<file path="src/rtl/gray_codec_pkg.sv">
// gray_codec_pkg: shared slice arithmetic and reference decode for the Gray decoder
package gray_codec_pkg;
  function automatic int ceil_div(input int a, input int b);
    return (a + b - 1) / b;
  endfunction
  function automatic int slice_msb(input int w, input int st, input int s);
    return w - 1 - s * ceil_div(w, st);
  endfunction
  function automatic int slice_lsb(input int w, input int st, input int s);
    int l;
    l = w - (s + 1) * ceil_div(w, st);
    return (l < 0) ? 0 : l;
  endfunction
  function automatic logic [31:0] gray_to_bin(input logic [31:0] g, input int w);
    logic [31:0] gm;
    logic [31:0] b;
    gm = (w >= 32) ? g : (g & ((32'd1 << w) - 32'd1));
    b = '0;
    for (int i = 0; i < 32; i++) b[i] = ^(gm >> i);
    return b;
  endfunction
endpackage

</file>
<file path="src/rtl/gray_dec_stage.sv">
// gray_dec_stage: one pipeline register resolving Gray bits [MSB:LSB] into binary
module gray_dec_stage #(
  parameter int WIDTH = 4,
  parameter int MSB = 3,
  parameter int LSB = 2
) (
  input  logic             clk,
  input  logic             rst_n,
  input  logic             i_valid,
  input  logic [WIDTH-1:0] i_word,
  input  logic             i_adv_next,
  output logic             o_adv,
  output logic             o_valid,
  output logic [WIDTH-1:0] o_word
);
  logic r_valid;
  logic [WIDTH-1:0] r_word;
  logic [WIDTH-1:0] w_word;
  logic w_x;
  assign o_adv = ~r_valid | i_adv_next;
  assign o_valid = r_valid;
  assign o_word = r_word;
  // resolve this slice MSB-first; bits above hold binary, the last one seeds the running XOR
  always_comb begin
    w_word = i_word;
    w_x = 1'b0;
    for (int i = WIDTH - 1; i >= 0; i--) begin
      if (i > MSB) w_x = i_word[i];
      else if (i >= LSB) begin
        w_x = w_x ^ i_word[i];
        w_word[i] = w_x;
      end
    end
  end
  // stage register: loads when advancing, holds while the stage ahead is stalled
  always_ff @(posedge clk or negedge rst_n) begin
    if (!rst_n) begin
      r_valid <= 1'b0;
      r_word <= '0;
    end else if (o_adv) begin
      r_valid <= i_valid;
      if (i_valid) r_word <= w_word;
    end
  end
endmodule

</file>
<file path="src/rtl/gray_to_binary_decoder.sv">
// gray_to_binary_decoder: pipelined Gray-to-binary decoder; GRAY_STEP_CHECK_EN adds a +/-1 step check
module gray_to_binary_decoder
  import gray_codec_pkg::*;
#(
  parameter int WIDTH = 4,
  parameter int STAGES = 2
) (
  input  logic             clk,
  input  logic             rst_n,
  input  logic             in_valid,
  output logic             in_ready,
  input  logic [WIDTH-1:0] in_gray,
  output logic             out_valid,
  input  logic             out_ready,
  output logic [WIDTH-1:0] out_binary,
  output logic             out_step_err
);
  logic             w_valid [0:STAGES];
  logic [WIDTH-1:0] w_word  [0:STAGES];
  logic             w_adv   [0:STAGES];
  assign w_valid[0] = in_valid;
  assign w_word[0] = in_gray;
  assign w_adv[STAGES] = out_ready;
  assign in_ready = w_adv[0];
  assign out_valid = w_valid[STAGES];
  assign out_binary = w_word[STAGES];
  for (genvar s = 0; s < STAGES; s++) begin : g_stage
    gray_dec_stage #(
      .WIDTH(WIDTH),
      .MSB(slice_msb(WIDTH, STAGES, s)),
      .LSB(slice_lsb(WIDTH, STAGES, s))
    ) u_stage (
      .clk(clk),
      .rst_n(rst_n),
      .i_valid(w_valid[s]),
      .i_word(w_word[s]),
      .i_adv_next(w_adv[s+1]),
      .o_adv(w_adv[s]),
      .o_valid(w_valid[s+1]),
      .o_word(w_word[s+1])
    );
  end
`ifdef GRAY_STEP_CHECK_EN
  logic [WIDTH-1:0] r_ref;
  logic r_has_ref;
  logic [WIDTH-1:0] w_inc;
  logic [WIDTH-1:0] w_dec;
  assign w_inc = r_ref + WIDTH'(1);
  assign w_dec = r_ref - WIDTH'(1);
  assign out_step_err = r_has_ref & (out_binary != w_inc) & (out_binary != w_dec) & (out_binary != r_ref);
  // remember the last consumed word so a stalled word is judged against the same reference
  always_ff @(posedge clk or negedge rst_n) begin
    if (!rst_n) begin
      r_ref <= '0;
      r_has_ref <= 1'b0;
    end else if (out_valid & out_ready) begin
      r_ref <= out_binary;
      r_has_ref <= 1'b1;
    end
  end
`else
  assign out_step_err = 1'b0;
`endif
endmodule
</file>
<file path="config.mk">
export PLATFORM = asap7
export DESIGN_NAME = gray_to_binary_decoder
export DESIGN_NICKNAME = d
export VERILOG_FILES = /design/src/rtl/gray_codec_pkg.sv /design/src/rtl/gray_dec_stage.sv /design/src/rtl/gray_to_binary_decoder.sv
export SDC_FILE = /design/constraint.sdc
export NUM_CORES = 1
export LEC_CHECK = 0
export BUFFER_PORTS_ARGS = -buffer_cell BUFx2_ASAP7_75t_R
export CAP_MARGIN = 20
export CORE_MARGIN = 0.5
export CORE_UTILIZATION = 40
export CORNER = TC
export CTS_CLUSTER_DIAMETER = 20
export DETAILED_ROUTE_END_ITERATION = 7
export GPL_ROUTABILITY_DRIVEN = 0
export PLACE_DENSITY = 0.72
export SETUP_SLACK_MARGIN = 2.0
export SYNTH_ARGS = -nofsm -noshare
export SYNTH_HDL_FRONTEND = slang
export SYNTH_SLANG_ARGS = --single-unit
</file>
<file path="constraint.sdc">
# times in ps, capacitances in fF
create_clock -name clk -period 320 [get_ports clk]
set_input_delay 64 -clock clk [delete_from_list [all_inputs] [get_ports clk]]
set_output_delay 64 -clock clk [all_outputs]
set_load 1 [all_outputs]
</file>
==> qor.txt, run 1 <==
Starting density of the core - 42.6%
Initial DRC count - 1
Most frequent cell after synthesis - DFFASRHQNx1
Largest fanout on the critical path - 8
Dominant cells by area after synthesis - DFFASRHQNx1 53%, OA21x2 7.1%, XNOR2x2 6.7%, NOR2x1 6.1%, AOI21x1 4.9%
Critical Path Slowest Stage Cell - DFFASRHQNx1
Core ar. - 16.8 um^2
Pre-CTS setup slack - 106 ps
Die area - 27.4 um^2
#FFs+latches synth - 10
Maxcap violations - 0
Total GRT Usage - 5.30%
Die Span X - 5.23 um
Simple-gate portion of the synthesized area - 11.0%
Top FF cell, synth - DFFASRHQNx1
WP buf/inv - 1
Slew headroom - 77.8%
Status - finished clean
Worst Setup Slack, final - 61.3 ps
Biggest cell delay along the critical path - 88 ps
Routed vias/inst - 4.68
Final-layout fill cell count - 104
Max Transition Viols Final - 0
Netlist cell types - 15
Fraction of registers with async set/reset - 100%
First-pass GRT wire length - 172 um
Power Dens Cells - 10600 nW/um^2
TritonCTS clock tree - built
Post_cts resized - 0
Hold_buf cts - 0
Complex-gate fraction of the synthesized area - 20.9%
Critical path launch point type - flop
Top post-synthesis cells by count - 10 x DFFASRHQNx1, 7 x INVx1, 5 x NOR2x1, 5 x OA21x2
Sequential element share of the synthesized area - 52.8%
Clk buf depth - 2
H-tree depth - 1
Share of the synthesized area in the top cell type - 52.8%
Fmax - 3.86 GHz
Clock transition at path regs - 18 ps
Clock skew - 2.23 ps
Endpoints failing setup - 0
Syn_area_per_cell - 0.156 um^2
Hold Crit Class - in2async
IR Drop Worst-Case VDD - 0.00259 V
Register area - 3.79 um^2
Family with the most delay on the worst path - flip-flops
Worst setup EP type - primary output
Vias in the first global route - 458
CTS sink count - 10
Adder-cell share of the synthesized area - 0%
Clock Latency Late Sink - 39 ps
Postcts setup bufs - 0
TritonCTS buffer count - 3
Detailed Route WL - 100 um
Fin. Hold Viols - 0
Multi-input logic area - 2.77 um^2
Setup TNS - 0 ps
Mapped cell area - 7.17 um^2
Req. time, crit path - 256 ps
Largest family of logic cells by synthesized area - compound AO/OA/AOI/OAI gates
Row count - 15
Critical path type - reg2out
Cell type with the largest total area after synthesis - DFFASRHQNx1
DRC - 0
Final Cycle Share - 80.9%
Antenna diodes - 0
Slew @ Worst Pin - 71.0 ps
PortBufs - 13
Post-synthesis xor/xnor area fraction - 6.71%
Fin nets - 79
HPWL Detailed - 81.3 um
DRT Pass-1 Iters - 2
Cell Chain, Critical Path - OR3x1 -> BUFx2
Wire per inst - 1.01 um
Min Tclk post-route - 259 ps
Vert. Die Dim - 5.23 um
Total number of vias - 463
WP data arrival - 195 ps
Mapped Cells - 46
Area grow syn2layout - 30.9%
Post-route ant nets - 0
Top Ports - 15
Share of cells above drive strength 1 - 40.6%
CTS root buffer - BUFx2
Leak - 5.28 nW
Yosys warnings - 1
Total grt overflow - 0
Largest net degree at the start of global routing - 11
RSZ-0062 raised after global routing - false
cell usage in the layout (no fill, tap or decap):
cell type	Yosys	routed
OAI21x1	1	1
AOI21x1	3	3
INVx1	7	7
OA31x2	1	1
OR3x1	2	2
TIELOx1	1	1
NOR2x1	5	5
AO21x2	3	3
TIEHIx1	1	10
DFFASRHQNx1	10	10
XNOR2x2	3	3
BUFx2	1	16
OA21x2	5	5
NAND2x1	2	2
layer usage:
layer,wire [um],global-route usage (%),vias to the layer above
M3,48,9.96,20
M2,37,10.7,255
M4,8,2.19,10
M6,0,0,0
M7,0,0,-
M5,5,3.57,0
M1,-,-,178
path summary, 6_finish.rpt:
path	cells past startpoint	endpoint	start	slack, ps
max	2	in_ready	g_stage[0].u_stage.o_valid$_DFFE_PN0P_	61
min	1	g_stage[1].u_stage.o_word[3]$_DFFE_PN0P_	rst_n	21
max reg2reg	3	g_stage[0].u_stage.o_word[0]$_DFFE_PN0P_	g_stage[0].u_stage.o_valid$_DFFE_PN0P_	123
min reg2reg	1	g_stage[1].u_stage.o_word[3]$_DFFE_PN0P_	g_stage[0].u_stage.o_word[3]$_DFFE_PN0P_	61
max in group asynchronous	1	g_stage[0].u_stage.o_word[0]$_DFFE_PN0P_	rst_n	283
min in group clk	2	g_stage[1].u_stage.o_valid$_DFFE_PN0P_	out_ready	39
report_power, final:
part | total (mW) | switching (mW) | internal [mW]
sequential | 0.0473 | 0.00540 | 0.0419
clock | 0.0214 | 0.0117 | 0.00965
combinational | 0.0313 | 0.0136 | 0.0177
total | 0.100 | 0.0307 | 0.0692
flip-flops by register name, indices dropped and copies added (netlist names):
register / count
g_stage.u_stage.o_word: 8
g_stage.u_stage.o_valid: 2
kinds of logic (layout without fill, tap and decap cells):
group / Yosys count / after routing
compound gates: 13 / 13
flops: 10 / 10
simple gates: 9 / 9
buf+inv: 9 / 23
xor+xnor: 3 / 3
other cells: 2 / 11
per-stage QoR:
step                cells  hold WS [ps]  power, mW  util, %  instance area, um^2
detailed placement     96          61.8     0.0798     54.5                 9.17
global route           99          20.6      0.103     55.8                 9.39
global placement       96          61.8     0.0793     54.5                 9.17
CTS                    99          21.1      0.101     55.8                 9.39
finish                 99          20.9      0.100     55.8                 9.39
floorplan              55          42.8     0.0711        -                 7.57
cell type report:
class / count / share of cell area [%]
tap: 30 / 9.32
tie: 11 / 5.12
sequential: 10 / 40.4
inverter: 7 / 3.26
multi-input combinational: 25 / 29.5
timing repair buffer: 13 / 10.1
clock buffer: 3 / 2.33
(Power assumes the default switching activity.)
==> run 2: changes to the inputs <==
- ABC_AREA: not set -> 1
- PLACE_DENSITY: 0.72 -> 0.73
- clock period: 320 -> 240 ps (I/O delays scaled with it)
==> run 2 against run 1 <==
Net effect: hold slack lost 18 ps; global-route usage fell by 0.20 points; critical path depth grew 1; cell count is 2.0% higher; worst setup slack got worse by 53 ps; combinational power rose by 28%; routed wire length is 15% lower; flip-flop and latch count unchanged; largest cell class unchanged; largest power group unchanged.
==> qor.txt, run 2 <==
#FFs+latches synth - 10
M4 GRT Util - 1.74%
Dominant cells by area after synthesis - DFFASRHQNx1 54%, NAND2x1 10%, OAI21x1 8.3%, XOR2x2 6.9%, INVx1 4.4%
Biggest cell delay along the critical path - 74 ps
Critical path launch point type - flop
Final core utilization - 58.0%
Worst setup EP type - primary output
Die Span X - 5.19 um
Starting density of the core - 42.2%
HPWL Detailed - 74.3 um
Pwr Total - 0.144 mW
Area grow syn2layout - 37.4%
Vias in the first global route - 415
Slew headroom - 74.7%
Fmax - 4.31 GHz
Total grt overflow - 0
Critical path type - reg2out
DRC - 0
Endpoints failing setup - 0
Cell Chain, Critical Path - NOR2x2 -> NAND2x1 -> BUFx2
Total number of vias - 425
Final Cycle Share - 96.6%
Adder-cell share of the synthesized area - 0%
Mapped Cells - 45
Syn_area_per_cell - 0.156 um^2
Yosys warnings - 1
Min Tclk post-route - 232 ps
Final-layout fill cell count - 108
Power Dens Cells - 15000 nW/um^2
Largest fanout on the critical path - 3
Most used routing layer - M2
Fin. Hold Viols - 0
Most frequent cell after synthesis - DFFASRHQNx1
Hold_buf cts - 0
Routed vias/inst - 4.21
Post-synthesis xor/xnor area fraction - 6.86%
Wire per inst - 0.842 um
Most common cell after layout, fill and taps aside - BUFx2
Mapped cell area - 7.01 um^2
Worst Setup Slack, final - 8.22 ps
Worst R2R Path Depth - 4
Reg2Reg Setup Slack - 40 ps
PortBufs - 13
Pre-CTS setup slack - 38.6 ps
R2r startpoint - g_stage[1].u_stage.o_valid$_DFFE_PN0P_
Clock transition at path regs - 19 ps
Fin nets - 80
Max Transition Viols Final - 0
Cell type with the largest total area after synthesis - DFFASRHQNx1
Top Ports - 15
Complex-gate fraction of the synthesized area - 15.8%
CTS root buffer - BUFx2
Critical Path Slowest Stage Cell - DFFASRHQNx1
Detailed Route WL - 85 um
WP buf/inv - 1
DRT Pass-1 Iters - 1
Core ar. - 16.6 um^2
Largest net degree at the start of global routing - 11
H-tree depth - 1
Leak - 5.45 nW
Sequential element share of the synthesized area - 54.1%
Family with the most delay on the worst path - flip-flops
R2R Path End - g_stage[0].u_stage.o_word[2]$_DFFE_PN0P_
Antenna diodes - 0
Max FFs per register - 8
Total GRT Usage - 5.09%
TritonCTS clock tree - built
Top post-synthesis cells by count - 10 x DFFASRHQNx1, 8 x NAND2x1, 7 x INVx1, 5 x OAI21x1, 3 x XOR2x2
Vert. Die Dim - 5.19 um
Global routing usage on M3 - 8.61%
Clk buf depth - 2
Largest family of logic cells by synthesized area - simple AND/OR/NAND/NOR gates
Initial DRC count - 0
Maxcap violations - 0
Share of the synthesized area in the top cell type - 54.1%
Status - finished clean
Hold Crit Class - in2async
Post-route ant nets - 0
Clock skew - 2.32 ps
Simple-gate portion of the synthesized area - 16.6%
Row count - 15
Setup TNS - 0 ps
Die area - 26.9 um^2
WP data arrival - 184 ps
Clock Latency Late Sink - 39 ps
Req. time, crit path - 192 ps
IR Drop Worst-Case VDD - 0.00359 V
CTS sink count - 10
First-pass GRT wire length - 163 um
Top FF cell, synth - DFFASRHQNx1
Netlist cell types - 13
RSZ-0062 raised after global routing - false
Most frequent cells in the layout - 16 x BUFx2, 10 x DFFASRHQNx1, 10 x TIEHIx1
Share of cells above drive strength 1 - 35.2%
Slew @ Worst Pin - 80.8 ps
TritonCTS buffer count - 3
GR Layer Usage M2 - 10.3%
Fraction of registers with async set/reset - 100%
run 2: cell count changes after synthesis, sizes merged, moves of 3 or more:
cell	previous run	this run
NAND2	2	8
OA21	5	2
OAI21	1	5
XNOR2	3	0
XOR2	0	3
run 2: final cells by class:
type / instances / area, um^2 / share of cell area [%]
Sequential cell: 10 / 3.79 / 39.3
Multi-Input combinational cell: 25 / 2.76 / 28.6
Timing Repair Buffer: 14 / 1.04 / 10.7
Tap cell: 30 / 0.875 / 9.08
Tie cell: 11 / 0.481 / 4.99
Clock buffer: 4 / 0.394 / 4.08
Inverter: 7 / 0.306 / 3.18
run 2: cells by family (layout without fill, tap and decap cells):
group,after synthesis,in the layout
DFF,10,10
buffers and inverters,8,25
AOI/OAI and AO/OA,10,10
and+or+nand+nor,12,12
other,2,11
xor gates and xnor gates,3,3
run 2: report_power, final:
group | leakage, nW | switching, mW | internal (mW) | total (mW)
clock | 0.443 | 0.0169 | 0.0266 | 0.0435
sequential | 1.80 | 0.00636 | 0.0546 | 0.0610
combinational | 3.20 | 0.0193 | 0.0207 | 0.0400
run 2: how the worst max path moves through the flow:
stage                                      startpoint                                  endpoint  slack [ps]  depth (start not counted)
2_1_floorplan  g_stage[1].u_stage.o_valid$_DFFE_PN0P_  g_stage[0].u_stage.o_word[0]$_DFFE_PN0P_          46                          4
5_1_grt        g_stage[1].u_stage.o_valid$_DFFE_PN0P_                                  in_ready           2                          3
6_report       g_stage[1].u_stage.o_valid$_DFFE_PN0P_                                  in_ready           8                          3
4_1_cts        g_stage[1].u_stage.o_valid$_DFFE_PN0P_                                  in_ready           8                          3
3_3_place_gp   g_stage[1].u_stage.o_valid$_DFFE_PN0P_  g_stage[0].u_stage.o_word[1]$_DFFE_PN0P_          42                          4
3_5_place_dp   g_stage[1].u_stage.o_valid$_DFFE_PN0P_  g_stage[0].u_stage.o_word[2]$_DFFE_PN0P_          39                          4
run 2: repair_timing:
action | CTS | global route
endpoints found under the setup margin | 0 | 1
setup buffers | 0 | 1
resized for setup | 0 | 0
run 2: per-stage QoR:
| step | hold slack [ps] | instance area [um^2] | instances |
|---|---|---|---|
| after floorplan | 26.8 | 7.41 | 54 |
| after global placement | 50.3 | 9.16 | 96 |
| after detailed placement | 50.6 | 9.16 | 96 |
| after CTS | 2.55 | 9.55 | 100 |
| after global routing | 2.12 | 9.64 | 101 |
| final | 2.84 | 9.64 | 101 |
run 2: layer usage:
metal | vias to the layer above | wire (um) | share of wire, %
M4 | 12 | 6 | 7.1
M6 | 0 | 0 | 0
M5 | 0 | 7 | 8.2
M1 | 176 | - | -
M3 | 23 | 42 | 49
M2 | 214 | 28 | 33
M7 | - | 0 | 0
==> run 3: changes to the inputs <==
- CELL_PAD_IN_SITES_DETAIL_PLACEMENT: not set -> 1
- CELL_PAD_IN_SITES_GLOBAL_PLACEMENT: not set -> 1
- CORE_UTILIZATION: 40 -> 39
- PLACE_DENSITY: 0.73 -> 0.84
==> run 3 against run 2 <==
Net effect: hold slack improved by 1.1 ps; highest routed layer unchanged; final area is 2.7% lower; total power decreased by 10%; combinational power barely moved; critical path type unchanged; critical endpoint unchanged; maximum frequency up 0.15%; largest power group unchanged.
==> qor.txt, run 3 (same netlist as run 2, synthesis figures left out) <==
Hold_buf cts - 0
Clock power share - 22.1%
Core ar. - 16.8 um^2
R2r startpoint - g_stage[1].u_stage.o_valid$_DFFE_PN0P_
PortBufs - 13
CTS sink count - 10
Share of cells above drive strength 1 - 33.3%
Detailed Route WL - 93 um
Initial DRC count - 2
Clock Latency Late Sink - 39 ps
Status - finished clean
CTS root buffer - BUFx2
Total grt overflow - 0
Most common cell after layout, fill and taps aside - BUFx2
Hold WS - 3.93 ps
Clock skew - 2.35 ps
Biggest cell delay along the critical path - 74 ps
Row count - 15
Cell-internal power - 0.0878 mW
Fmax - 4.32 GHz
Routed length on M3 - 45 um
Total number of vias - 419
Antenna diodes - 0
HPWL Detailed - 79.2 um
RSZ-0062 raised after global routing - false
Total GRT Usage - 5.12%
Largest fanout on the critical path - 3
Leak - 5.10 nW
Fin nets - 79
DRT Pass-1 Iters - 2
Worst setup EP type - primary output
M2 wire length - 35 um
Slew @ Worst Pin - 80.7 ps
WL M4 - 5 um
Maxcap violations - 0
Highest metal used - M5
WP data arrival - 183 ps
Worst R2R Path Depth - 4
Critical path type - reg2out
Power Dens Cells - 13800 nW/um^2
WP buf/inv - 1
TritonCTS clock tree - built
Fin. Hold Viols - 0
Clock transition at path regs - 19 ps
DRC - 0
First-pass GRT wire length - 170 um
H-tree depth - 1
Setup TNS - 0 ps
Clk buf depth - 2
Wire per inst - 0.939 um
Die area - 27.5 um^2
Min Tclk post-route - 231 ps
R2R Path End - g_stage[0].u_stage.o_word[2]$_DFFE_PN0P_
TritonCTS buffer count - 3
Endpoints failing setup - 0
Max Transition Viols Final - 0
Vias in the first global route - 441
Net Sw Frac - 32.2%
Hold Crit Class - in2async
Post_cts resized - 0
Sw Pwr - 0.0417 mW
Starting density of the core - 41.6%
Postcts setup bufs - 0
Slew headroom - 74.8%
Routed vias/inst - 4.23
Final Cycle Share - 96.4%
Critical path launch point type - flop
Critical Path Slowest Stage Cell - DFFASRHQNx1
Vert. Die Dim - 5.24 um
Largest net degree at the start of global routing - 11
Flop pwr share - 47.3%
Req. time, crit path - 192 ps
Family with the most delay on the worst path - flip-flops
Max FFs per register - 8
Most frequent cells in the layout - 16 x BUFx2, 10 x DFFASRHQNx1, 10 x TIEHIx1
Die Span X - 5.24 um
Area grow syn2layout - 33.7%
Top Ports - 15
Cell Chain, Critical Path - NOR2x2 -> NAND2x1 -> BUFx2
IR Drop Worst-Case VDD - 0.00361 V
Combinational Power Share - 30.6%
Reg2Reg Setup Slack - 40 ps
Post-route ant nets - 0
run 3: cell type report:
cell class / count / area [um^2]
fillers: 126 / 7.46
flip-flops and latches: 10 / 3.79
multi-input cells: 25 / 2.76
repair buffers: 13 / 0.948
well taps: 30 / 0.875
tie cells: 11 / 0.481
inverters: 7 / 0.306
clock buffers: 3 / 0.219
run 3: power groups by stage:
stage          Combinational, mW  Sequential [mW]  Clock [mW]
2_1_floorplan             0.0285           0.0616           0
3_3_place_gp              0.0395           0.0622           0
3_5_place_dp              0.0400           0.0625           0
4_1_cts                   0.0402           0.0614      0.0282
5_1_grt                   0.0420           0.0618      0.0299
6_report                  0.0397           0.0612      0.0286
run 3: layer usage:
metal / up-vias / track usage [%]
M7: - / 0
M4: 9 / 2.19
M6: 0 / 0
M1: 172 / -
M2: 220 / 10.4
M5: 0 / 3.57
M3: 18 / 9.39
run 3: worst max-delay path by stage:
stage | depth (start not counted) | slack [ps] | to | start
after global placement | 4 | 42 | g_stage[0].u_stage.o_word[0]$_DFFE_PN0P_ | g_stage[1].u_stage.o_valid$_DFFE_PN0P_
after global routing | 3 | 4 | in_ready | g_stage[1].u_stage.o_valid$_DFFE_PN0P_
after floorplan | 4 | 46 | g_stage[0].u_stage.o_word[0]$_DFFE_PN0P_ | g_stage[1].u_stage.o_valid$_DFFE_PN0P_
after CTS | 3 | 8 | in_ready | g_stage[1].u_stage.o_valid$_DFFE_PN0P_
after detailed placement | 4 | 36 | g_stage[0].u_stage.o_word[2]$_DFFE_PN0P_ | g_stage[1].u_stage.o_valid$_DFFE_PN0P_
final | 3 | 9 | in_ready | g_stage[1].u_stage.o_valid$_DFFE_PN0P_
run 3: per-stage QoR:
stage	total power, mW	instance area (um^2)	setup slack, ps	utilization (%)	cells
4_1_cts	0.130	9.37	8.31	55.7	99
3_3_place_gp	0.102	9.16	41.5	54.4	96
2_1_floorplan	0.0901	7.41	46.4	-	54
3_5_place_dp	0.102	9.16	35.5	54.4	96
6_report	0.130	9.37	8.58	55.7	99
5_1_grt	0.134	9.37	3.88	55.7	99
run 3: worst register-to-register path, stage by stage, from the launching register on:
cell and delay [ps]:
DFFASRHQNx1 74, NOR2x2 27, AOI21x1 46, NAND2x1 22, OAI21x1 12
